<file path="src/rtl/aha_sif_pkg.sv">
// -----------------------------------------------------------------------------
// aha_sif_pkg
// Shared types and default widths for the simple-interface (SIF) read path.
//   SIF_DATA_W / SIF_ADDR_W / SIF_ID_W : default data, address and AXI ID widths
//   sif_rd_tag_t                       : per-beat tag {last, id}
//   sif_rd_beat_t                      : returned beat {data, tag}
// -----------------------------------------------------------------------------
package aha_sif_pkg;

  localparam int unsigned SIF_DATA_W = 64;
  localparam int unsigned SIF_ADDR_W = 32;
  localparam int unsigned SIF_ID_W   = 4;

  typedef struct packed {
    logic                last;
    logic [SIF_ID_W-1:0] id;
  } sif_rd_tag_t;

  typedef struct packed {
    logic [SIF_DATA_W-1:0] data;
    sif_rd_tag_t           tag;
  } sif_rd_beat_t;

endpackage

</file>
<file path="src/rtl/aha_sif_sync_fifo.sv">
// -----------------------------------------------------------------------------
// aha_sif_sync_fifo
// Single-clock FIFO with first-word-fall-through head output.
// Simultaneous push and pop on a full FIFO is legal (head advances, tail
// is written). Storage is cleared on reset so the head reads zero.
// Ports:
//   i_clk, i_rst          : clock, synchronous active-high reset
//   i_push, i_push_data   : write request and data
//   i_pop                 : advance head (ignored when empty)
//   o_full, o_empty       : status
//   o_head                : current head entry
// -----------------------------------------------------------------------------
module aha_sif_sync_fifo #(
  parameter int unsigned WIDTH = 8,
  parameter int unsigned DEPTH = 4
) (
  input  logic             i_clk,
  input  logic             i_rst,
  input  logic             i_push,
  input  logic [WIDTH-1:0] i_push_data,
  input  logic             i_pop,
  output logic             o_full,
  output logic             o_empty,
  output logic [WIDTH-1:0] o_head
);

  localparam int unsigned AW = $clog2(DEPTH);
  localparam logic [AW:0] FULL_CNT = (AW+1)'(DEPTH);

  logic [WIDTH-1:0] r_mem [DEPTH];
  logic [AW-1:0]    r_wr_ptr;
  logic [AW-1:0]    r_rd_ptr;
  logic [AW:0]      r_count;

  logic w_push;
  logic w_pop;

  assign w_pop   = i_pop & ~o_empty;
  assign w_push  = i_push & (~o_full | w_pop);
  assign o_full  = (r_count == FULL_CNT);
  assign o_empty = (r_count == '0);
  assign o_head  = r_mem[r_rd_ptr];

  // Pointers are AW bits wide, so DEPTH being a power of two gives free wrap.
  always_ff @(posedge i_clk) begin
    if (i_rst) begin
      r_wr_ptr <= '0;
      r_rd_ptr <= '0;
      r_count  <= '0;
      for (int unsigned i = 0; i < DEPTH; i++) begin
        r_mem[i] <= '0;
      end
    end else begin
      if (w_push) begin
        r_mem[r_wr_ptr] <= i_push_data;
        r_wr_ptr        <= r_wr_ptr + 1'b1;
      end
      if (w_pop) begin
        r_rd_ptr <= r_rd_ptr + 1'b1;
      end
      if (w_push && !w_pop) begin
        r_count <= r_count + 1'b1;
      end else if (!w_push && w_pop) begin
        r_count <= r_count - 1'b1;
      end
    end
  end

`ifndef SYNTHESIS
  a_no_push_when_full: assert property (@(posedge i_clk) disable iff (i_rst)
    !(i_push && o_full && !i_pop))
    else $error("aha_sif_sync_fifo: push while full");
`endif

endmodule

</file>
<file path="src/rtl/aha_sif_rd_buffer.sv">
// -----------------------------------------------------------------------------
// aha_sif_rd_buffer
// Read-return stage: issues single-beat reads to the CGRA, carries each
// request's {id,last} tag through the fixed RD_WS read latency, captures the
// returned data into a DEPTH-entry FIFO and presents it as a valid/ready
// stream. A credit counter (issued but not yet popped) bounds outstanding
// reads to DEPTH, so unstallable CGRA data always finds FIFO space.
// Optional feature macro: AHA_SIF_RD_BYPASS_EN -- when the FIFO is empty a
// returning beat is presented combinationally and, if accepted, skips the FIFO.
// Ports:
//   CLK, RESET                         : clock, synchronous active-high reset
//   REQ_VALID/READY/ADDR/ID/LAST       : read request (one beat)
//   SIF_RD_EN, SIF_RD_ADDR             : CGRA read strobe and address
//   SIF_RD_DATA                        : CGRA data, valid RD_WS cycles after EN
//   RSP_VALID/READY/DATA/ID/LAST       : response stream toward AXI R
//   OCCUPANCY                          : in-flight + buffered beats (debug)
// -----------------------------------------------------------------------------
module aha_sif_rd_buffer
  import aha_sif_pkg::*;
#(
  parameter int unsigned ADDR_WIDTH = SIF_ADDR_W,
  parameter int unsigned DATA_WIDTH = SIF_DATA_W,
  parameter int unsigned ID_WIDTH   = SIF_ID_W,
  parameter int unsigned RD_WS      = 1,
  parameter int unsigned DEPTH      = 4
) (
  input  logic                      CLK,
  input  logic                      RESET,
  input  logic                      REQ_VALID,
  output logic                      REQ_READY,
  input  logic [ADDR_WIDTH-1:0]     REQ_ADDR,
  input  logic [ID_WIDTH-1:0]       REQ_ID,
  input  logic                      REQ_LAST,
  output logic                      SIF_RD_EN,
  output logic [ADDR_WIDTH-1:0]     SIF_RD_ADDR,
  input  logic [DATA_WIDTH-1:0]     SIF_RD_DATA,
  output logic                      RSP_VALID,
  input  logic                      RSP_READY,
  output logic [DATA_WIDTH-1:0]     RSP_DATA,
  output logic [ID_WIDTH-1:0]       RSP_ID,
  output logic                      RSP_LAST,
  output logic [$clog2(DEPTH):0]    OCCUPANCY
);

  localparam int unsigned OW = $clog2(DEPTH) + 1;
  localparam int unsigned EW = DATA_WIDTH + ID_WIDTH + 1;
  localparam logic [OW-1:0] OCC_MAX = OW'(DEPTH);

  logic [OW-1:0]       r_occ;
  logic                r_tag_vld  [RD_WS];
  logic [ID_WIDTH-1:0] r_tag_id   [RD_WS];
  logic                r_tag_last [RD_WS];

  logic          w_issue;
  logic          w_cap;
  logic          w_push;
  logic          w_fifo_pop;
  logic          w_rsp_fire;
  logic          w_full;
  logic          w_empty;
  logic [EW-1:0] w_cap_beat;
  logic [EW-1:0] w_head;

  // Issue path: ready is decoded from the credit register only.
  assign REQ_READY   = (r_occ < OCC_MAX);
  assign w_issue     = REQ_VALID & REQ_READY & ~RESET;
  assign SIF_RD_EN   = w_issue;
  assign SIF_RD_ADDR = REQ_ADDR;
  assign OCCUPANCY   = r_occ;

  assign w_cap      = r_tag_vld[RD_WS-1];
  assign w_cap_beat = {SIF_RD_DATA, r_tag_id[RD_WS-1], r_tag_last[RD_WS-1]};

`ifdef AHA_SIF_RD_BYPASS_EN
  logic w_byp;
  // Empty FIFO plus an arriving beat: present it directly; only buffer it
  // if the consumer does not take it this cycle.
  assign w_byp     = w_empty & w_cap;
  assign RSP_VALID = ~w_empty | w_cap;
  assign {RSP_DATA, RSP_ID, RSP_LAST} = w_byp ? w_cap_beat : w_head;
  assign w_push    = w_cap & ~(w_byp & RSP_READY);
`else
  assign RSP_VALID = ~w_empty;
  assign {RSP_DATA, RSP_ID, RSP_LAST} = w_head;
  assign w_push    = w_cap;
`endif

  assign w_rsp_fire = RSP_VALID & RSP_READY;
  assign w_fifo_pop = ~w_empty & RSP_READY;

  // Tag pipeline: free-running shift, never stalls (CGRA cannot stall).
  always_ff @(posedge CLK) begin
    if (RESET) begin
      for (int unsigned i = 0; i < RD_WS; i++) begin
        r_tag_vld[i]  <= 1'b0;
        r_tag_id[i]   <= '0;
        r_tag_last[i] <= 1'b0;
      end
    end else begin
      r_tag_vld[0]  <= w_issue;
      r_tag_id[0]   <= REQ_ID;
      r_tag_last[0] <= REQ_LAST;
      for (int unsigned i = 1; i < RD_WS; i++) begin
        r_tag_vld[i]  <= r_tag_vld[i-1];
        r_tag_id[i]   <= r_tag_id[i-1];
        r_tag_last[i] <= r_tag_last[i-1];
      end
    end
  end

  // Credits: +1 per issue, -1 per beat delivered downstream.
  always_ff @(posedge CLK) begin
    if (RESET) begin
      r_occ <= '0;
    end else if (w_issue && !w_rsp_fire) begin
      r_occ <= r_occ + 1'b1;
    end else if (!w_issue && w_rsp_fire) begin
      r_occ <= r_occ - 1'b1;
    end
  end

  aha_sif_sync_fifo #(
    .WIDTH (EW),
    .DEPTH (DEPTH)
  ) u_fifo (
    .i_clk       (CLK),
    .i_rst       (RESET),
    .i_push      (w_push),
    .i_push_data (w_cap_beat),
    .i_pop       (w_fifo_pop),
    .o_full      (w_full),
    .o_empty     (w_empty),
    .o_head      (w_head)
  );

`ifndef SYNTHESIS
  a_no_occ_underflow: assert property (@(posedge CLK) disable iff (RESET)
    !(w_rsp_fire && r_occ == '0))
    else $error("aha_sif_rd_buffer: occupancy underflow");
  a_no_push_full: assert property (@(posedge CLK) disable iff (RESET)
    !(w_push && w_full && !w_fifo_pop))
    else $error("aha_sif_rd_buffer: capture into full FIFO");
`endif

endmodule

</file>
<file path="config.mk">
export PLATFORM = asap7
export DESIGN_NAME = aha_sif_rd_buffer
export DESIGN_NICKNAME = d
export VERILOG_FILES = /design/src/rtl/aha_sif_pkg.sv /design/src/rtl/aha_sif_sync_fifo.sv /design/src/rtl/aha_sif_rd_buffer.sv
export SDC_FILE = /design/constraint.sdc
export NUM_CORES = 1
export LEC_CHECK = 0
export ABC_CLOCK_PERIOD_IN_PS = 295
export BUFFER_PORTS_ARGS = -buffer_cell BUFx4_ASAP7_75t_R
export CAP_MARGIN = 15
export CORE_MARGIN = 1.5
export CORE_UTILIZATION = 53
export CORNER = TC
export CTS_CLUSTER_DIAMETER = 40
export DETAILED_ROUTE_END_ITERATION = 6
export HOLD_SLACK_MARGIN = 10.0
export PLACE_DENSITY = 0.79
export REMOVE_ABC_BUFFERS = 1
export SLEW_MARGIN = 15
export SYNTH_ARGS = -nofsm -noshare
export SYNTH_HDL_FRONTEND = slang
export SYNTH_SLANG_ARGS = --single-unit
</file>
<file path="constraint.sdc">
# times in ps, capacitances in fF
create_clock -name CLK -period 295 [get_ports CLK]
set_input_delay 44.25 -clock CLK [delete_from_list [all_inputs] [get_ports CLK]]
set_output_delay 44.25 -clock CLK [all_outputs]
set_load 0.5 [all_outputs]
</file>
<file path="asap7_excerpts/config.mk">
# Excerpt of asap7/config.mk
# The design's config.mk overrides what is set with ?=.
export DONT_USE_CELLS          = *x1p*_ASAP7* *xp*_ASAP7*
export DONT_USE_CELLS          += SDF* ICG*
export IO_PLACER_H             ?= M4
export IO_PLACER_V             ?= M5
export MIN_ROUTING_LAYER       ?= M2
export MIN_CLK_ROUTING_LAYER   ?= M4
export MAX_ROUTING_LAYER       ?= M7
</file>
<file path="asap7_excerpts/tech.lef">
# Excerpt of asap7/lef/asap7_tech_1x_201209.lef
LAYER M2
  TYPE ROUTING ;
  DIRECTION HORIZONTAL ;
  WIDTH 0.018 ;
  PITCH 0.045 0.036 ;
END M2
LAYER M3
  TYPE ROUTING ;
  DIRECTION VERTICAL ;
  PITCH 0.036 ;
  WIDTH 0.018 ;
END M3
LAYER M4
  TYPE ROUTING ;
  DIRECTION HORIZONTAL ;
  PITCH 0.048 ;
  WIDTH 0.024 ;
END M4
LAYER M5
  TYPE ROUTING ;
  DIRECTION VERTICAL ;
  PITCH 0.048 ;
  WIDTH 0.024 ;
END M5
LAYER M6
  TYPE ROUTING ;
  DIRECTION HORIZONTAL ;
  PITCH 0.064 ;
  WIDTH 0.032 ;
END M6
LAYER M7
  TYPE ROUTING ;
  DIRECTION VERTICAL ;
  PITCH 0.064 ;
  WIDTH 0.032 ;
  TYPE ROUTING ;
  DIRECTION VERTICAL ;
END M7
# Excerpt of asap7/lef/asap7sc7p5t_28_R_1x_220121a.lef
SITE asap7sc7p5t
  CLASS CORE ;
  SIZE 0.054 BY 0.270 ;
END asap7sc7p5t
</file>
<file path="asap7_excerpts/setRC.tcl">
# Excerpt of asap7/setRC.tcl
# Resistance in kohm and capacitance in fF, per um of wire. Final timing uses extracted values instead.
set_layer_rc -layer M2 -resistance 4.62311E-02 -capacitance 1.84542E-01
set_layer_rc -layer M3 -resistance 3.63251E-02 -capacitance 1.53955E-01
set_layer_rc -layer M4 -resistance 2.03083E-02 -capacitance 1.89434E-01
set_layer_rc -layer M5 -resistance 1.93005E-02 -capacitance 1.71593E-01
set_layer_rc -layer M6 -resistance 1.18619E-02 -capacitance 1.76146E-01
set_layer_rc -layer M7 -resistance 1.25311E-02 -capacitance 1.47030E-01
set_wire_rc -signal -resistance 3.23151E-02 -capacitance 1.73323E-01
set_wire_rc -clock -resistance 5.13971E-02 -capacitance 1.44549E-01
</file>
<file path="asap7_excerpts/cells.lib">
/* An excerpt, not the whole library; the values are those that the flow read. It holds, for a
   selection of cell families, the type with the most instances after synthesis of the first run. It
   also covers part of the worst setup path after synthesis of the first run. Some of that path's
   arcs have their delay table, with only the index points near the path's slews and loads. Of an
   arc's conditions, only those that set its delay on the path are kept. All files have the units
   and conditions of the first. Everything else is left out. */
/* asap7/lib/NLDM/asap7sc7p5t_AO_RVT_TT_nldm_211120.lib.gz */
library (asap7sc7p5t_AO_RVT_TT_nldm_211120) {
  delay_model : table_lookup;
  capacitive_load_unit (1,ff);
  leakage_power_unit : "1pW";
  time_unit : "1ps";
  voltage_unit : "1V";
  nom_temperature : 25;
  nom_voltage : 0.7;
  operating_conditions (PVT_0P7V_25C) {
    process : 1;
    temperature : 25;
    voltage : 0.7;
  }
  cell (AO21x1_ASAP7_75t_R) {
    area : 0.08748;
    leakage_power () {
      value : 121.333;
    }
    pin (Y) {
      direction : output;
      function : "(A1 * A2) + (B)";
    }
    pin (A1) {
      direction : input;
      capacitance : 0.556025;
      rise_capacitance : 0.556025;
      fall_capacitance : 0.547479;
    }
    pin (A2) {
      direction : input;
      capacitance : 0.57002;
      rise_capacitance : 0.57002;
      fall_capacitance : 0.56961;
    }
    pin (B) {
      direction : input;
      capacitance : 0.570737;
      rise_capacitance : 0.56451;
      fall_capacitance : 0.570737;
    }
  }
}
/* asap7/lib/NLDM/asap7sc7p5t_INVBUF_RVT_TT_nldm_220122.lib.gz */
library (asap7sc7p5t_INVBUF_RVT_TT_nldm_211120) {
  lu_table_template (delay_template_7x7_x1) {
    variable_1 : input_net_transition;
    variable_2 : total_output_net_capacitance;
  }
  cell (BUFx3_ASAP7_75t_R) {
    area : 0.08748;
    pin (Y) {
      direction : output;
      function : "A";
      timing () {
        related_pin : "A";
        timing_sense : positive_unate;
        timing_type : combinational;
        cell_rise (delay_template_7x7_x1) {
          index_1 ("5, 10, 20, 40");
          index_2 ("1.44, 2.88, 5.76");
          values ( \
            "15.3359, 17.743, 21.9643", \
            "17.108, 19.5031, 23.7218", \
            "20.3993, 22.7706, 26.961", \
            "25.6271, 28.069, 32.3295" \
          );
        }
      }
    }
    pin (A) {
      direction : input;
      capacitance : 0.62959;
      rise_capacitance : 0.62959;
      fall_capacitance : 0.629566;
    }
  }
  cell (INVx1_ASAP7_75t_R) {
    area : 0.04374;
    leakage_power () {
      value : 51.1588;
    }
    pin (Y) {
      direction : output;
      function : "!A";
      timing () {
        related_pin : "A";
        timing_sense : negative_unate;
        timing_type : combinational;
        cell_rise (delay_template_7x7_x1) {
          index_1 ("5, 10, 20");
          index_2 ("1.44, 2.88, 5.76");
          values ( \
            "9.84125, 15.5755, 26.9756", \
            "11.6159, 17.3129, 28.738", \
            "15.2686, 21.1646, 32.4575" \
          );
        }
      }
    }
    pin (A) {
      direction : input;
      capacitance : 0.619928;
      rise_capacitance : 0.619928;
      fall_capacitance : 0.619647;
    }
  }
}
/* asap7/lib/NLDM/asap7sc7p5t_OA_RVT_TT_nldm_211120.lib.gz */
library (asap7sc7p5t_OA_RVT_TT_nldm_211120) {
  cell (OA211x2_ASAP7_75t_R) {
    area : 0.11664;
    leakage_power () {
      value : 158.446;
    }
    pin (Y) {
      direction : output;
      function : "(A1 * B * C) + (A2 * B * C)";
    }
    pin (A1) {
      direction : input;
      capacitance : 0.488092;
      rise_capacitance : 0.483123;
      fall_capacitance : 0.488092;
    }
    pin (A2) {
      direction : input;
      capacitance : 0.516908;
      rise_capacitance : 0.516651;
      fall_capacitance : 0.516908;
    }
    pin (B) {
      direction : input;
      capacitance : 0.393812;
      rise_capacitance : 0.393812;
      fall_capacitance : 0.387549;
    }
    pin (C) {
      direction : input;
      capacitance : 0.404454;
      rise_capacitance : 0.404454;
      fall_capacitance : 0.395856;
    }
  }
}
/* asap7/lib/NLDM/asap7sc7p5t_SEQ_RVT_TT_nldm_220123.lib */
library (asap7sc7p5t_SEQ_RVT_TT_nldm_220123) {
  cell (DFFHQNx1_ASAP7_75t_R) {
    area : 0.2916;
    leakage_power () {
      value : 229.737;
    }
    pin (QN) {
      direction : output;
      function : "IQN";
    }
    pin (CLK) {
      direction : input;
      capacitance : 0.474736;
      rise_capacitance : 0.474467;
      fall_capacitance : 0.474736;
    }
    pin (D) {
      direction : input;
      capacitance : 0.558822;
      rise_capacitance : 0.558822;
      fall_capacitance : 0.555706;
    }
    ff (IQN,IQNN) {
      clocked_on : "CLK";
      next_state : "!D";
    }
  }
}
/* asap7/lib/NLDM/asap7sc7p5t_SIMPLE_RVT_TT_nldm_211120.lib.gz */
library (asap7sc7p5t_SIMPLE_RVT_TT_nldm_211120) {
  lu_table_template (delay_template_7x7_x1) {
    variable_1 : input_net_transition;
    variable_2 : total_output_net_capacitance;
  }
  cell (AND3x1_ASAP7_75t_R) {
    area : 0.08748;
    pin (Y) {
      direction : output;
      function : "(A * B * C)";
      timing () {
        related_pin : "B";
        timing_sense : positive_unate;
        timing_type : combinational;
        cell_rise (delay_template_7x7_x1) {
          index_1 ("5, 10, 20");
          index_2 ("0.72, 1.44");
          values ( \
            "22.9573, 26.7061", \
            "24.1001, 27.8392", \
            "26.3619, 30.0796" \
          );
        }
      }
    }
    pin (A) {
      direction : input;
      capacitance : 0.589755;
      rise_capacitance : 0.589102;
      fall_capacitance : 0.589755;
    }
    pin (B) {
      direction : input;
      capacitance : 0.553015;
      rise_capacitance : 0.553015;
      fall_capacitance : 0.541101;
    }
    pin (C) {
      direction : input;
      capacitance : 0.55229;
      rise_capacitance : 0.55229;
      fall_capacitance : 0.539277;
    }
  }
  cell (FAx1_ASAP7_75t_R) {
    area : 0.20412;
    pin (CON) {
      direction : output;
      function : "(!A * !B) + (!A * !CI) + (!B * !CI)";
      timing () {
        related_pin : "CI";
        timing_sense : negative_unate;
        timing_type : combinational;
        when : "(!A * B)";
        cell_rise (delay_template_7x7_x1) {
          index_1 ("5, 10, 20");
          index_2 ("0.72, 1.44");
          values ( \
            "18.5292, 24.3588", \
            "20.0723, 25.8776", \
            "23.0903, 28.9828" \
          );
        }
      }
    }
    pin (SN) {
      direction : output;
      function : "(A * B * !CI) + (A * !B * CI) + (!A * B * CI) + (!A * !B * !CI)";
    }
    pin (A) {
      direction : input;
      capacitance : 1.82696;
      rise_capacitance : 1.82329;
      fall_capacitance : 1.82696;
    }
    pin (B) {
      direction : input;
      capacitance : 1.99671;
      rise_capacitance : 1.99586;
      fall_capacitance : 1.99671;
    }
    pin (CI) {
      direction : input;
      capacitance : 1.49446;
      rise_capacitance : 1.4923;
      fall_capacitance : 1.49446;
    }
  }
  cell (NAND2x1_ASAP7_75t_R) {
    area : 0.08748;
    pin (Y) {
      direction : output;
      function : "(!A) + (!B)";
      timing () {
        related_pin : "A";
        timing_sense : negative_unate;
        timing_type : combinational;
        cell_fall (delay_template_7x7_x1) {
          index_1 ("10, 20, 40");
          index_2 ("1.44, 2.88, 5.76");
          values ( \
            "10.9406, 15.108, 23.3538", \
            "13.1409, 17.5877, 25.8649", \
            "16.3091, 21.5071, 30.6774" \
          );
        }
      }
    }
    pin (A) {
      direction : input;
      capacitance : 0.990183;
      rise_capacitance : 0.990183;
      fall_capacitance : 0.953971;
    }
    pin (B) {
      direction : input;
      capacitance : 0.990331;
      rise_capacitance : 0.988843;
      fall_capacitance : 0.990331;
    }
  }
  cell (NOR2x1_ASAP7_75t_R) {
    area : 0.08748;
    pin (Y) {
      direction : output;
      function : "(!A * !B)";
      timing () {
        related_pin : "B";
        timing_sense : negative_unate;
        timing_type : combinational;
        cell_rise (delay_template_7x7_x1) {
          index_1 ("5, 10, 20");
          index_2 ("0.72, 1.44");
          values ( \
            "8.21993, 11.1629", \
            "9.71345, 12.7294", \
            "12.2779, 15.8252" \
          );
        }
      }
    }
    pin (A) {
      direction : input;
      capacitance : 1.00136;
      rise_capacitance : 0.963743;
      fall_capacitance : 1.00136;
    }
    pin (B) {
      direction : input;
      capacitance : 1.01718;
      rise_capacitance : 1.01718;
      fall_capacitance : 1.01471;
    }
  }
  cell (OR4x1_ASAP7_75t_R) {
    area : 0.10206;
    pin (Y) {
      direction : output;
      function : "(A) + (B) + (C) + (D)";
      timing () {
        related_pin : "C";
        timing_sense : positive_unate;
        timing_type : combinational;
        cell_fall (delay_template_7x7_x1) {
          index_1 ("20, 40, 80");
          index_2 ("0.72, 1.44, 2.88");
          values ( \
            "39.0437, 43.1296, 49.7185", \
            "42.902, 46.9748, 53.553", \
            "48.9047, 53.1594, 59.9944" \
          );
        }
      }
    }
    pin (A) {
      direction : input;
      capacitance : 0.596175;
      rise_capacitance : 0.596175;
      fall_capacitance : 0.592498;
    }
    pin (B) {
      direction : input;
      capacitance : 0.551855;
      rise_capacitance : 0.541074;
      fall_capacitance : 0.551855;
    }
    pin (C) {
      direction : input;
      capacitance : 0.547777;
      rise_capacitance : 0.537029;
      fall_capacitance : 0.547777;
    }
    pin (D) {
      direction : input;
      capacitance : 0.567232;
      rise_capacitance : 0.554792;
      fall_capacitance : 0.567232;
    }
  }
}
</file>
# Word level (Yosys, flattened, before mapping)
# Memories as Yosys holds them, arrays and structs flattened. A register that Yosys moved wholly into a read port is not among the register bits.
# Cells that the tools add are included.
# totals
output_inout_bits	107
ramBits	282
inputBits	105
latch_bits	0
reg_bits	10
word_cells	61
romBits	0
memories	4
# mem_list
memory	words	word_bits	rd	rd_ports_with_merged_regs	wr	line	source
u_fifo.r_mem	4	69	1	1	4	aha_sif_sync_fifo.sv:30	logic [WIDTH-1:0] r_mem [DEPTH];
r_tag_id	1	4	1	0	1	aha_sif_rd_buffer.sv:51	logic [ID_WIDTH-1:0] r_tag_id [RD_WS];
r_tag_last	1	1	1	0	1	aha_sif_rd_buffer.sv:52	logic r_tag_last [RD_WS];
r_tag_vld	1	1	1	0	1	aha_sif_rd_buffer.sv:50	logic r_tag_vld [RD_WS];
# op_classes
n_eq_ne	1
multipliers	0
div_mod_pow	0
n_bitwise	9
n_reduce_logical	15
order_cmp	1
shifts	0
add_sub_neg	6
n_mux	21
# ops
operator	n
$mux W69	1
$reduce_or A69 Y1	1
$mux W1	12
$mux W3	4
$add A3 B1 Y3 const B	2
$mux W2	3
$sub A3 B1 Y3 const B	2
$and A1 B1 Y1	5
$add A2 B1 Y2 const B	2
$logic_and A1 B1 Y1	4
$logic_not A1 Y1	4
$mux W4	1
$reduce_bool A2 Y1	2
$reduce_or A4 Y1	1
$eq A3 B3 Y1 const B	1
$logic_not A3 Y1	1
$lt A3 B3 Y1 const B	1
$not A1 Y1	3
$reduce_or A1 Y1	2
$or A1 B1 Y1	1

# Longest topological paths before layout
# Gate-level depths: netlist of the first run.
# depth
word_depth	11
depth_mapped	11
depth_no_buf	8

# Hierarchy
# Synthesis of the first run repeated with hierarchy kept, for this count alone.
# hier_totals
cells_unflattened	1825
hier_area_um2	217.869
# by_module_without_submodules
module	instances	area_each_um2	cells_per_inst	seq_area_each_um2
aha_sif_sync_fifo	1	209.281	1741	83.106
aha_sif_rd_buffer	1	8.588	84	2.624

# Least setup slack after synthesis of the first run
# OpenSTA, ideal clock, no wires.
# synth_path
path_kind	input to register
startpoint	in RESET
endpoint	reg r_occ[2], in the netlist OCCUPANCY[2]
setup_ps	20.4
slack_ps	-19.8
stages	11
t_arrival_ps	294.4
t_required_ps	274.6
n_path_buf	3
path_cell_list	BUFx3 -> INVx1 -> BUFx3 -> AND3x1 -> BUFx2 -> NAND2x1 -> FAx1 -> INVx1 -> OR4x1 -> OA211x2 -> NOR2x1
# synth_via
elab_chain_cells	5
word_cells_on_any_way	7
classes_between	mux (1); bitwise (2); reduce/logical (4)
# synth_lines
element	line	source
from (decl)	aha_sif_rd_buffer.sv:28	input logic RESET,
$not A1 Y1 *	aha_sif_rd_buffer.sv:66	assign w_issue = REQ_VALID & REQ_READY & ~RESET;
$and A1 B1 Y1 *	aha_sif_rd_buffer.sv:66	
net SIF_RD_EN	aha_sif_rd_buffer.sv:34	output logic SIF_RD_EN,
$logic_not A1 Y1	aha_sif_rd_buffer.sv:117	end else if (!w_issue && w_rsp_fire) begin
$logic_and A1 B1 Y1	aha_sif_rd_buffer.sv:117	
$reduce_bool A2 Y1 (no line)	--	
to (signal assigned)	aha_sif_rd_buffer.sv:116	r_occ <= r_occ + 1'b1;
to (signal assigned)	aha_sif_rd_buffer.sv:118	r_occ <= r_occ - 1'b1;
to (decl)	aha_sif_rd_buffer.sv:49	logic [OW-1:0] r_occ;
# The timed path passes the listed nets; every way through them passes the cells marked *.
# A chain may end at the register's enable or synchronous reset.

# Cells and area after synthesis of the first run, for the excerpt's cell types
# synth_cells_by_type
cell	n	total_area_um2
AO21x1	311	27.206
DFFHQNx1	294	85.730
INVx1	152	6.648
OA211x2	136	15.863
NAND2x1	77	6.736
NOR2x1	72	6.299
BUFx3	33	2.887
AND3x1	11	0.962
OR4x1	3	0.306
FAx1	1	0.204
other types (20)	423	49.616
all cells	1513	202.458

# Slew, load and delay along the worst setup path after synthesis of the first run
# OpenSTA, ideal clock, no wires.
# synth_launch
path_kind	input to register
port_arrival_ps	44.2
# synth_path_arcs
cell	arc	edges	in_slew_ps	load_fF	cell_delay_ps	out_arrival_ps
BUFx3	A to Y	fall to fall	0.0	4.99	19.9	64.2
INVx1	A to Y	fall to rise	15.8	1.57	14.3	78.4
BUFx3	A to Y	rise to rise	17.8	5.31	25.6	104.0
AND3x1	B to Y	rise to rise	19.8	0.53	25.4	129.4
BUFx2	A to Y	rise to rise	11.9	2.46	21.9	151.3
NAND2x1	A to Y	rise to fall	15.0	1.49	12.2	163.5
FAx1	CI to CON	fall to rise	20.0	1.18	26.8	190.3
INVx1	A to Y	rise to fall	42.5	1.54	18.7	209.0
OR4x1	C to Y	fall to fall	20.5	0.40	37.3	246.3
OA211x2	C to Y	fall to fall	11.8	1.01	38.1	284.3
NOR2x1	B to Y	fall to rise	14.1	0.56	10.0	294.4
# synth_path_end
t_arrival_ps	294.4
t_required_ps	274.6
slack_ps	-19.8

==> impl_metrics.env, run 1 <==
export IMPL_run_status="finished with violations"
export IMPL_violations="setup timing"
export IMPL_reg2regPathDepth=8
export IMPL_holdPathStages=4
export IMPL_critPathTopFamily="buffers and inverters"
export IMPL_reg2reg_slack_ps=-14
export IMPL_cts_max_level=2
export IMPL_critPathRequiredTime_ps=251
export IMPL_clkSinkCount=294
export IMPL_crit_path_end_kind="output port"
export IMPL_clkTransAtPathRegs_ps=15
export IMPL_cp_cell_sequence="BUFx12f, BUFx12f, OA211x2, AO21x1, BUFx4"
export IMPL_path_buf_inv=3
export IMPL_clock_path_buffers=3
export IMPL_rsz0062_at_grt="true"
export IMPL_grt_start_max_net_pins=79
export IMPL_clk_latency_ps=97
export IMPL_ios=212
export IMPL_critPathSlowestCell="DFFHQNx3"
export IMPL_port_buffers=147
export IMPL_cpPeakStageDelay_ps=81
export IMPL_numCtsBuffers=37
export IMPL_min_to="u_fifo.r_mem[3][18]$_DFFE_PP_"
export IMPL_peakVddDrop_v=0.00362
export IMPL_final_area_um2=247
export IMPL_routed_wl_um=4730
export IMPL_crit_fanout=24
export IMPL_setup_viol=138
export IMPL_worstReg2RegStart="u_fifo.r_count[0]$_SDFFE_PP0P_"
export IMPL_fp_dieH_um=22.5
export IMPL_syn2layout_area_growth_pct=22.1
export IMPL_drv_cap=0
export IMPL_finalClockSkew_ps=6.53
export IMPL_num_rows=71
export IMPL_yosysSeqAreaShare_pct=42.3
export IMPL_min_period_ps=380
export IMPL_root_buffer="BUFx4"
export IMPL_routedWlPerCell_um=2.41
export IMPL_netlist_area_um2=202
export IMPL_avgViaCountPerCell=7.71
export IMPL_crit_path_frequent_cell="BUFx12f"
export IMPL_die_w_um=22.5
export IMPL_ys_warn_count=1
export IMPL_grt_usage_pct=10.5
export IMPL_coreArea_um2=374
export IMPL_p_leak_nw=264
export IMPL_synth_cells=1513
export IMPL_diodes=0
export IMPL_die_area_um2=508
export IMPL_place_area_um2=216
export IMPL_drive_gt1_share_pct=37.3
export IMPL_drtPass1Iterations=4
export IMPL_rr_endpoint="u_fifo.r_mem[2][56]$_SDFFCE_PN0P_"
export IMPL_worst_slack_ps=-85.1
export IMPL_grt_pass1_wl_um=7090
export IMPL_cts_tree="built"
export IMPL_drt_drc_violations_left=0
export IMPL_max_freq_ghz=2.63
export IMPL_synth_main_ff_cell="DFFHQNx1"
export IMPL_hold_start="SIF_RD_DATA[13]"
export IMPL_path_class="flip-flop to output port"
export IMPL_p_per_area_mw_per_mm2=10500
export IMPL_timing_final_crit_share_pct=129
export IMPL_async_flop_share_pct=0
export IMPL_hpwl_um=2780
export IMPL_synth_seq_cells=294
export IMPL_start_util_pct=54.2
export IMPL_vias=15100
export IMPL_final_hold_viol_count=0
export IMPL_final_core_util_pct=66.1
export IMPL_cp_arrival_ps=336
export IMPL_ys_types=30
export IMPL_grt_ovfl_total=0
export IMPL_drtAntennaViolNets=0
export IMPL_tightest_slew_ps=317
export IMPL_relSlewSlack_pct=0.792
export IMPL_avgSynthCellArea_um2=0.134
export IMPL_maxSlewViolCount=0
export IMPL_first_iter_violations=406
export IMPL_gp_congestion=0.537
export IMPL_hold_path_class="input pin to flip-flop"
export IMPL_start_kind="flip-flop"
export IMPL_grt_pass1_vias=14000
export IMPL_fin_nets=1903
-- flip-flops by register name, indices dropped and copies added (netlist names), named ones only --
register and count:
u_fifo.r_mem 276, u_fifo.r_count 3, r_tag_last 1, OCCUPANCY 3, u_fifo.r_wr_ptr 2, u_fifo.r_rd_ptr 2, r_tag_vld 1, r_tag_id 4
-- power by group --
group,leakage (nW),switching (mW),internal [mW]
clock network,11.6,0.421,0.551
logic,187,0.182,0.188
registers,64.8,0.0195,1.24
-- metal layers --
layer	vias to the layer above	wire, µm	GRT usage [%]
M1	5733	-	-
M2	8207	1700	24.4
M3	996	2250	20.9
M4	174	572	2.85
M5	36	164	2.26
M6	0	41	0.924
M7	-	0	0
-- cells in the mapped netlist, drive strengths merged (5+ instances only) --
cell type / number / area (µm²)
AND2: 9 / 0.787
AND3: 11 / 0.962
AO21: 331 / 29.2
AO22: 64 / 8.40
BUF: 174 / 14.0
DFFHQN: 294 / 85.7
INV: 152 / 6.65
NAND2: 77 / 6.74
NOR2: 72 / 6.30
NOR3: 128 / 20.5
OA211: 136 / 15.9
OAI21: 19 / 2.22
OAI22: 5 / 0.729
OR3: 21 / 1.84
-- per-stage QoR --
stage / total power, mW / hold slack, ps / TNS [ps] / std cells / worst slack [ps]
floorplan: 1.46 / 39.0 / -161196 / 1339 / -857
global placement: 1.61 / 52.1 / 0 / 1696 / 1.63
detailed placement: 1.61 / 52.7 / 0 / 1696 / 0.0602
CTS: 2.59 / 10.2 / -5378 / 1915 / -81.3
global route: 2.66 / 10.0 / -7295 / 1964 / -97.3
finish: 2.60 / 14.9 / -5760 / 1964 / -85.1
-- timing repair --
item,4_1_cts,5_1_grt
setup endpoints to repair,70,124
cloned,3,15
pin swaps,0,3
gates resized for setup,29,69
setup buffers,4,11
hold buffers,148,24
hold endpoints to repair,263,54
-- worst max-delay path by stage --
stage / startpoint / to / slack [ps] / depth (start not counted)
global route: flip-flop / RSP_DATA[61] / -97 / 5
detailed placement: RESET / u_fifo.r_mem[2][58]$_SDFFCE_PN0P_ / 0.06 / 8
finish: flip-flop / RSP_DATA[59] / -85 / 5
floorplan: flip-flop / RSP_DATA[19] / -857 / 2
CTS: flip-flop / RSP_DATA[52] / -81 / 6
global placement: RESET / u_fifo.r_mem[2][58]$_SDFFCE_PN0P_ / 2 / 8
-- layout make-up --
class | instances | area, µm²
timing repair buffer | 419 | 43.2
sequential | 294 | 85.8
clock inverter | 1 | 0.0729
clock buffer | 63 | 8.88
inverter | 152 | 6.68
multi-input combinational | 893 | 98.4
tap | 142 | 4.14
fill | 1726 | 127
-- kinds of logic (layout without fill, tap and decap cells) --
family	Yosys count	in the layout	synth area share, %
AOI/OAI and AO/OA	556	556	27.9
xor gates and xnor gates	4	4	0.317
adders and majority gates	1	1	0.101
buffers and inverters	326	635	10.2
DFF	294	294	42.3
and+or+nand+nor	332	332	19.1
-- tightest hold or removal path, stage by stage --
cell,delay (ps)
BUFx2,15
BUFx4,24
BUFx2,21
AO22x1,20
-- placed cells by master, fill, tap and decap left out, types with 2 or more instances in the layout --
| cell | count |
|---|---|
| NAND2x1 | 75 |
| BUFx4f | 18 |
| OAI22x1 | 5 |
| BUFx6f | 26 |
| NOR2x1 | 72 |
| AND3x1 | 11 |
| AND2x2 | 9 |
| BUFx4 | 150 |
| NAND2x2 | 2 |
| NOR3x1 | 114 |
| AND4x1 | 3 |
| OR4x1 | 2 |
| DFFHQNx1 | 292 |
| OAI21x1 | 19 |
| NOR3x2 | 14 |
| OR2x2 | 3 |
| BUFx12f | 26 |
| BUFx3 | 32 |
| BUFx10 | 5 |
| AND5x2 | 2 |
| XNOR2x2 | 3 |
| OR3x1 | 20 |
| AO21x2 | 20 |
| AO21x1 | 311 |
| OA211x2 | 136 |
| AO22x1 | 64 |
| BUFx8 | 34 |
| BUFx2 | 190 |
| OR4x2 | 2 |
| INVx2 | 2 |
| INVx1 | 150 |
No activity file was read; power rests on OpenSTA's default activity.
==> run 2, diff against run 1 <==
--- a/config.mk
+++ b/config.mk
@@ -5,17 +5,18 @@
 export SDC_FILE = /design/constraint.sdc
 export NUM_CORES = 1
 export LEC_CHECK = 0
-export ABC_CLOCK_PERIOD_IN_PS = 295
+export ABC_CLOCK_PERIOD_IN_PS = 475
 export BUFFER_PORTS_ARGS = -buffer_cell BUFx4_ASAP7_75t_R
 export CAP_MARGIN = 15
 export CORE_MARGIN = 1.5
-export CORE_UTILIZATION = 53
+export CORE_UTILIZATION = 60
 export CORNER = TC
 export CTS_CLUSTER_DIAMETER = 40
 export DETAILED_ROUTE_END_ITERATION = 6
 export HOLD_SLACK_MARGIN = 10.0
-export PLACE_DENSITY = 0.79
+export PLACE_DENSITY = 0.84
 export REMOVE_ABC_BUFFERS = 1
+export SKIP_LAST_GASP = 1
 export SLEW_MARGIN = 15
 export SYNTH_ARGS = -nofsm -noshare
 export SYNTH_HDL_FRONTEND = slang
==> constraint.sdc (replaced) <==
# times in ps, capacitances in fF
create_clock -name CLK -period 475 [get_ports CLK]
set_input_delay 71.25 -clock CLK [delete_from_list [all_inputs] [get_ports CLK]]
set_output_delay 71.25 -clock CLK [all_outputs]
set_load 0.5 [all_outputs]
==> run 2 against run 1 <==
Worst setup slack gained 93 ps. Sequential power fell by 38%. Highest routed layer unchanged. Sequential share of layout area is 3.5 points higher. Critical path type unchanged. Register-to-register slack better by 91 ps. Critical path depth is 1 lower. Final cell count down 9.6%. The flow now finishes without violations. Cell area down 9.3%. Critical endpoint is now RSP_DATA[15].
==> impl_metrics.env, run 2 (synthesized netlist as in run 1, its figures left out) <==
export IMPL_cts_max_level=2
export IMPL_clock_path_buffers=3
export IMPL_gp_congestion=0.544
export IMPL_tightest_slew_ps=244
export IMPL_setup_viol=0
export IMPL_layout_commonest_cell="AO21x1"
export IMPL_drtAntennaViolNets=0
export IMPL_die_w_um=21.4
export IMPL_p_per_area_mw_per_mm2=6930
export IMPL_vias=14100
export IMPL_numCtsBuffers=36
export IMPL_worst_slack_ps=8.25
export IMPL_maxSlewViolCount=0
export IMPL_grt_pass1_wl_um=6580
export IMPL_ios=212
export IMPL_diodes=0
export IMPL_hold_path_class="input pin to flip-flop"
export IMPL_cp_arrival_ps=396
export IMPL_critPathTopFamily="flip-flops"
export IMPL_top_register="u_fifo.r_mem"
export IMPL_grt_usage_pct=10.9
export IMPL_routed_wl_um=4210
export IMPL_cp_cell_sequence="BUFx10, OA211x2, AO21x1, BUFx4"
export IMPL_num_rows=67
export IMPL_start_kind="flip-flop"
export IMPL_port_buffers=147
export IMPL_drive_gt1_share_pct=29.2
export IMPL_place_ws_ps=110
export IMPL_hpwl_um=2600
export IMPL_n_fill_cell=1623
export IMPL_grt_ovfl_total=0
export IMPL_total_power_mw=1.55
export IMPL_min_period_ps=467
export IMPL_start_util_pct=61.1
export IMPL_max_freq_ghz=2.14
export IMPL_peakVddDrop_v=0.00183
export IMPL_drt_m2_wl_um=1490
export IMPL_root_buffer="BUFx4"
export IMPL_final_cell_mix="AO21x1, DFFHQNx1, BUFx4, INVx1, OA211x2"
export IMPL_run_status="finished, final reports clean"
export IMPL_rsz0062_at_grt="false"
export IMPL_path_buf_inv=2
export IMPL_grt_pass1_vias=13000
export IMPL_hold_slack_ps=20.5
export IMPL_fp_dieH_um=21.4
export IMPL_drtPass1Iterations=4
export IMPL_coreArea_um2=331
export IMPL_clkSinkCount=294
export IMPL_final_hold_viol_count=0
export IMPL_drt_drc_violations_left=0
export IMPL_m4_length_um=524
export IMPL_largest_registers="u_fifo.r_mem (276), r_tag_id (4)"
export IMPL_cpPeakStageDelay_ps=97
export IMPL_routedWlPerCell_um=2.37
export IMPL_relSlewSlack_pct=23.6
export IMPL_clkTransAtPathRegs_ps=16
export IMPL_p_leak_nw=221
export IMPL_cts_tree="built"
export IMPL_first_iter_violations=405
export IMPL_largest_reg_flops=276
export IMPL_drv_cap=0
export IMPL_avgViaCountPerCell=7.94
export IMPL_route_m3_wl_um=2020
export IMPL_clk_latency_ps=91
export IMPL_path_class="flip-flop to output port"
export IMPL_grt_start_max_net_pins=82
export IMPL_fin_nets=1724
export IMPL_die_area_um2=457
export IMPL_crit_fanout=76
export IMPL_syn2layout_area_growth_pct=10.8
export IMPL_critPathRequiredTime_ps=404
export IMPL_timing_final_crit_share_pct=98.3
export IMPL_critPathSlowestCell="DFFHQNx3"
export IMPL_crit_path_end_kind="output port"
export IMPL_finalClockSkew_ps=4.23
-- run 2: worst paths after layout --
check                                  from                                end  slack (ps)  cells after the start
max                               flip-flop                       RSP_DATA[15]           8                      4
min                               REQ_ID[0]          r_tag_id[0][0]$_SDFF_PP0_          20                      3
max reg2reg  u_fifo.r_count[0]$_SDFFE_PP0P_  u_fifo.r_mem[1][29]$_SDFFCE_PN0P_          78                      6
min reg2reg    u_fifo.r_mem[3][1]$_DFFE_PP_       u_fifo.r_mem[3][1]$_DFFE_PP_          53                      1
-- run 2: per-stage QoR --
| stage | cell area, µm² | setup TNS, ps | utilization [%] | instances |
|---|---|---|---|---|
| global route | 224 | 0 | 67.7 | 1776 |
| detailed placement | 210 | 0 | 63.6 | 1643 |
| finish | 224 | 0 | 67.7 | 1776 |
| global placement | 210 | 0 | 63.6 | 1643 |
| floorplan | 188 | -109906 | - | 1339 |
| CTS | 224 | 0 | 67.7 | 1775 |
-- run 2: power by group --
| part | leakage, nW | total, mW | internal, mW | switching [mW] |
|---|---|---|---|---|
| combinational | 145 | 0.194 | 0.0937 | 0.0998 |
| clock | 10.9 | 0.577 | 0.322 | 0.255 |
| sequential | 64.8 | 0.783 | 0.769 | 0.0139 |
| total | 221 | 1.55 | 1.18 | 0.369 |
-- run 2: layout make-up --
cell class	instances	area (µm²)	share of cell area, %
Inverter	152	6.69	2.98
Clock inverter	1	0.0729	0.0325
Sequential cell	294	85.8	38.3
Tap cell	134	3.91	1.74
Multi-Input combinational cell	893	96.1	42.8
Timing Repair Buffer	241	23.3	10.4
Clock buffer	61	8.43	3.76
-- run 2: timing repair --
action                                  4_1_cts  5_1_grt
hold buffers                                 70        0
gates resized for setup                       0        1
setup buffers                                 0        1
endpoints found under the hold margin       246        0
endpoints found under the setup margin        0       25
-- run 2: worst register-to-register path, stage delays in order, from the launching register on --
cell      delay (ps)
DFFHQNx1          80
INVx1             25
OR4x2             32
AND5x1            53
BUFx6f            41
NOR3x1           125
AO21x1            32
-- run 2: layer usage --
layer	GRT usage (%)	share of wire, %
M3	22.0	48
M5	2.18	3.3
M6	1.07	1.0
M2	24.7	35
M4	3.20	12
M7	0	0
==> run 3, diff against run 2 <==
--- a/config.mk
+++ b/config.mk
@@ -6,17 +6,16 @@
 export NUM_CORES = 1
 export LEC_CHECK = 0
 export ABC_CLOCK_PERIOD_IN_PS = 475
-export BUFFER_PORTS_ARGS = -buffer_cell BUFx4_ASAP7_75t_R
 export CAP_MARGIN = 15
 export CORE_MARGIN = 1.5
-export CORE_UTILIZATION = 60
+export CORE_UTILIZATION = 50
 export CORNER = TC
 export CTS_CLUSTER_DIAMETER = 40
 export DETAILED_ROUTE_END_ITERATION = 6
+export DONT_BUFFER_PORTS = 1
 export HOLD_SLACK_MARGIN = 10.0
-export PLACE_DENSITY = 0.84
+export PLACE_DENSITY = 0.68
 export REMOVE_ABC_BUFFERS = 1
-export SKIP_LAST_GASP = 1
 export SLEW_MARGIN = 15
 export SYNTH_ARGS = -nofsm -noshare
 export SYNTH_HDL_FRONTEND = slang
==> run 3 against run 2 <==
The flow now finishes with violations (slew limit). Cell area is 0.56% higher. Routed wire length is 4.4% higher. Die area is 17% higher. Sequential power hardly changed. Critical path depth stayed put. Critical path type unchanged. Critical endpoint is now RSP_DATA[48].
==> impl_metrics.env, run 3 (synthesized netlist as in run 1, its figures left out) <==
export IMPL_avgViaCountPerCell=7.77
export IMPL_fin_nets=1757
export IMPL_diodes=0
export IMPL_p_per_area_mw_per_mm2=6840
export IMPL_dpl_cell_count=1516
export IMPL_cts_tree="built"
export IMPL_die_area_um2=535
export IMPL_timing_final_crit_share_pct=94.1
export IMPL_path_class="flip-flop to output port"
export IMPL_grt_usage_pct=9.41
export IMPL_maxSlewViolCount=63
export IMPL_ios=212
export IMPL_routedWlPerCell_um=2.41
export IMPL_coreArea_um2=401
export IMPL_drv_cap=0
export IMPL_place_area_um2=196
export IMPL_critPathRequiredTime_ps=404
export IMPL_num_rows=74
export IMPL_largest_registers="u_fifo.r_mem (276), r_tag_id (4)"
export IMPL_start_kind="flip-flop"
export IMPL_final_cell_count_no_fill=1822
export IMPL_final_area_um2=225
export IMPL_cp_arrival_ps=376
export IMPL_fp_dieH_um=23.1
export IMPL_syn2layout_area_growth_pct=11.4
export IMPL_peakVddDrop_v=0.00260
export IMPL_finalClockSkew_ps=6.19
export IMPL_grt_start_max_net_pins=149
export IMPL_layout_commonest_cell="AO21x1"
export IMPL_vias=14100
export IMPL_top_register="u_fifo.r_mem"
export IMPL_grt_pass1_wl_um=6600
export IMPL_hpwl_um=2470
export IMPL_grt_pass1_vias=12900
export IMPL_drive_gt1_share_pct=31.5
export IMPL_routed_wl_um=4400
export IMPL_drtAntennaViolNets=0
export IMPL_die_w_um=23.1
export IMPL_hold_path_class="input pin to flip-flop"
export IMPL_root_buffer="BUFx4"
export IMPL_first_iter_violations=323
export IMPL_gp_congestion=0.526
export IMPL_final_core_util_pct=56.2
export IMPL_p_leak_nw=217
export IMPL_drtPass1Iterations=4
export IMPL_final_hold_viol_count=0
export IMPL_relSlewSlack_pct=-49.8
export IMPL_min_period_ps=447
export IMPL_setup_viol=0
export IMPL_numCtsBuffers=37
export IMPL_tightest_slew_ps=479
export IMPL_port_buffers=0
export IMPL_drt_drc_violations_left=0
export IMPL_final_cell_mix="AO21x1, DFFHQNx1, BUFx2, INVx1, OA211x2"
export IMPL_cts_max_level=2
export IMPL_fin_tns_setup_ps=0
export IMPL_largest_reg_flops=276
export IMPL_rsz0062_at_grt="false"
export IMPL_crit_path_end_kind="output port"
export IMPL_start_util_pct=50.4
export IMPL_violations="slew limit"
export IMPL_clk_latency_ps=96
export IMPL_crit_fanout=34
export IMPL_grt_ovfl_total=0
export IMPL_run_status="finished with violations"
export IMPL_clkSinkCount=294
export IMPL_clkTransAtPathRegs_ps=15
export IMPL_max_freq_ghz=2.24
export IMPL_clock_path_buffers=3
-- run 3: cell count changes in the layout (fill, tap and decap cells not counted), moves of 2 or more --
| cell | previous run | this run |
|---|---|---|
| NOR3x1 | 128 | 114 |
| NOR3x2 | 0 | 14 |
| BUFx4f | 7 | 11 |
| BUFx4 | 151 | 6 |
| BUFx2 | 85 | 253 |
| BUFx24 | 0 | 2 |
| BUFx3 | 9 | 19 |
| BUFx10 | 5 | 3 |
| BUFx6f | 13 | 7 |
-- run 3: area by class of cell --
type                            count  area, µm²
Clock buffer                       61       8.56
Clock inverter                      1     0.0729
Fill cell                        1948        176
Inverter                          152       6.77
Multi-Input combinational cell    893       98.1
Sequential cell                   294       85.8
Tap cell                          148       4.32
Timing Repair Buffer              273       21.9
-- run 3: worst paths after layout --
| path | slack (ps) | cells after the start | endpoint | startpoint |
|---|---|---|---|---|
| max | 28 | 4 | RSP_DATA[48] | flip-flop |
| min | 18 | 3 | u_fifo.r_mem[1][55]$_SDFFCE_PN0P_ | SIF_RD_DATA[50] |
| max reg2reg | 89 | 6 | u_fifo.r_mem[2][66]$_SDFFCE_PN0P_ | u_fifo.r_count[0]$_SDFFE_PP0P_ |
| min reg2reg | 53 | 1 | u_fifo.r_mem[3][4]$_DFFE_PP_ | u_fifo.r_mem[3][4]$_DFFE_PP_ |
-- run 3: critical path, cell delays in order, from the launching register on --
cell and delay [ps]:
DFFHQNx3 119, BUFx3 70, NAND2x1 15, OA211x2 38, AO21x1 27
-- run 3: report_power, final --
part / internal, mW / total [mW] / switching, mW / leakage (nW)
Sequential: 0.770 / 0.784 / 0.0144 / 64.8
Combinational: 0.0731 / 0.172 / 0.0988 / 141
Clock: 0.327 / 0.586 / 0.260 / 11.1
-- run 3: layer usage --
metal	vias up	global-route usage, %	routed length (µm)
M3	811	18.3	2030
M2	7686	21.8	1710
M7	-	0	0
M4	176	3.31	461
M5	36	2.02	160
M6	0	0.876	41
M1	5439	-	-
-- run 3: per-stage QoR --
stage	hold slack, ps	power, mW	setup WS [ps]
after detailed placement	52.7	0.931	89.7
after global routing	9.97	1.58	6.91
after CTS	10.9	1.53	22.3
final	18.1	1.54	28.0
after global placement	52.0	0.930	104
after floorplan	51.0	0.910	-704
-- run 3: repair_timing --
action / in CTS / in global routing
endpoints found under the hold margin: 268 / 50
resized for setup: 0 / 22
setup buffers: 0 / 1
hold buffers: 213 / 28
setup endpoints to repair: 0 / 260
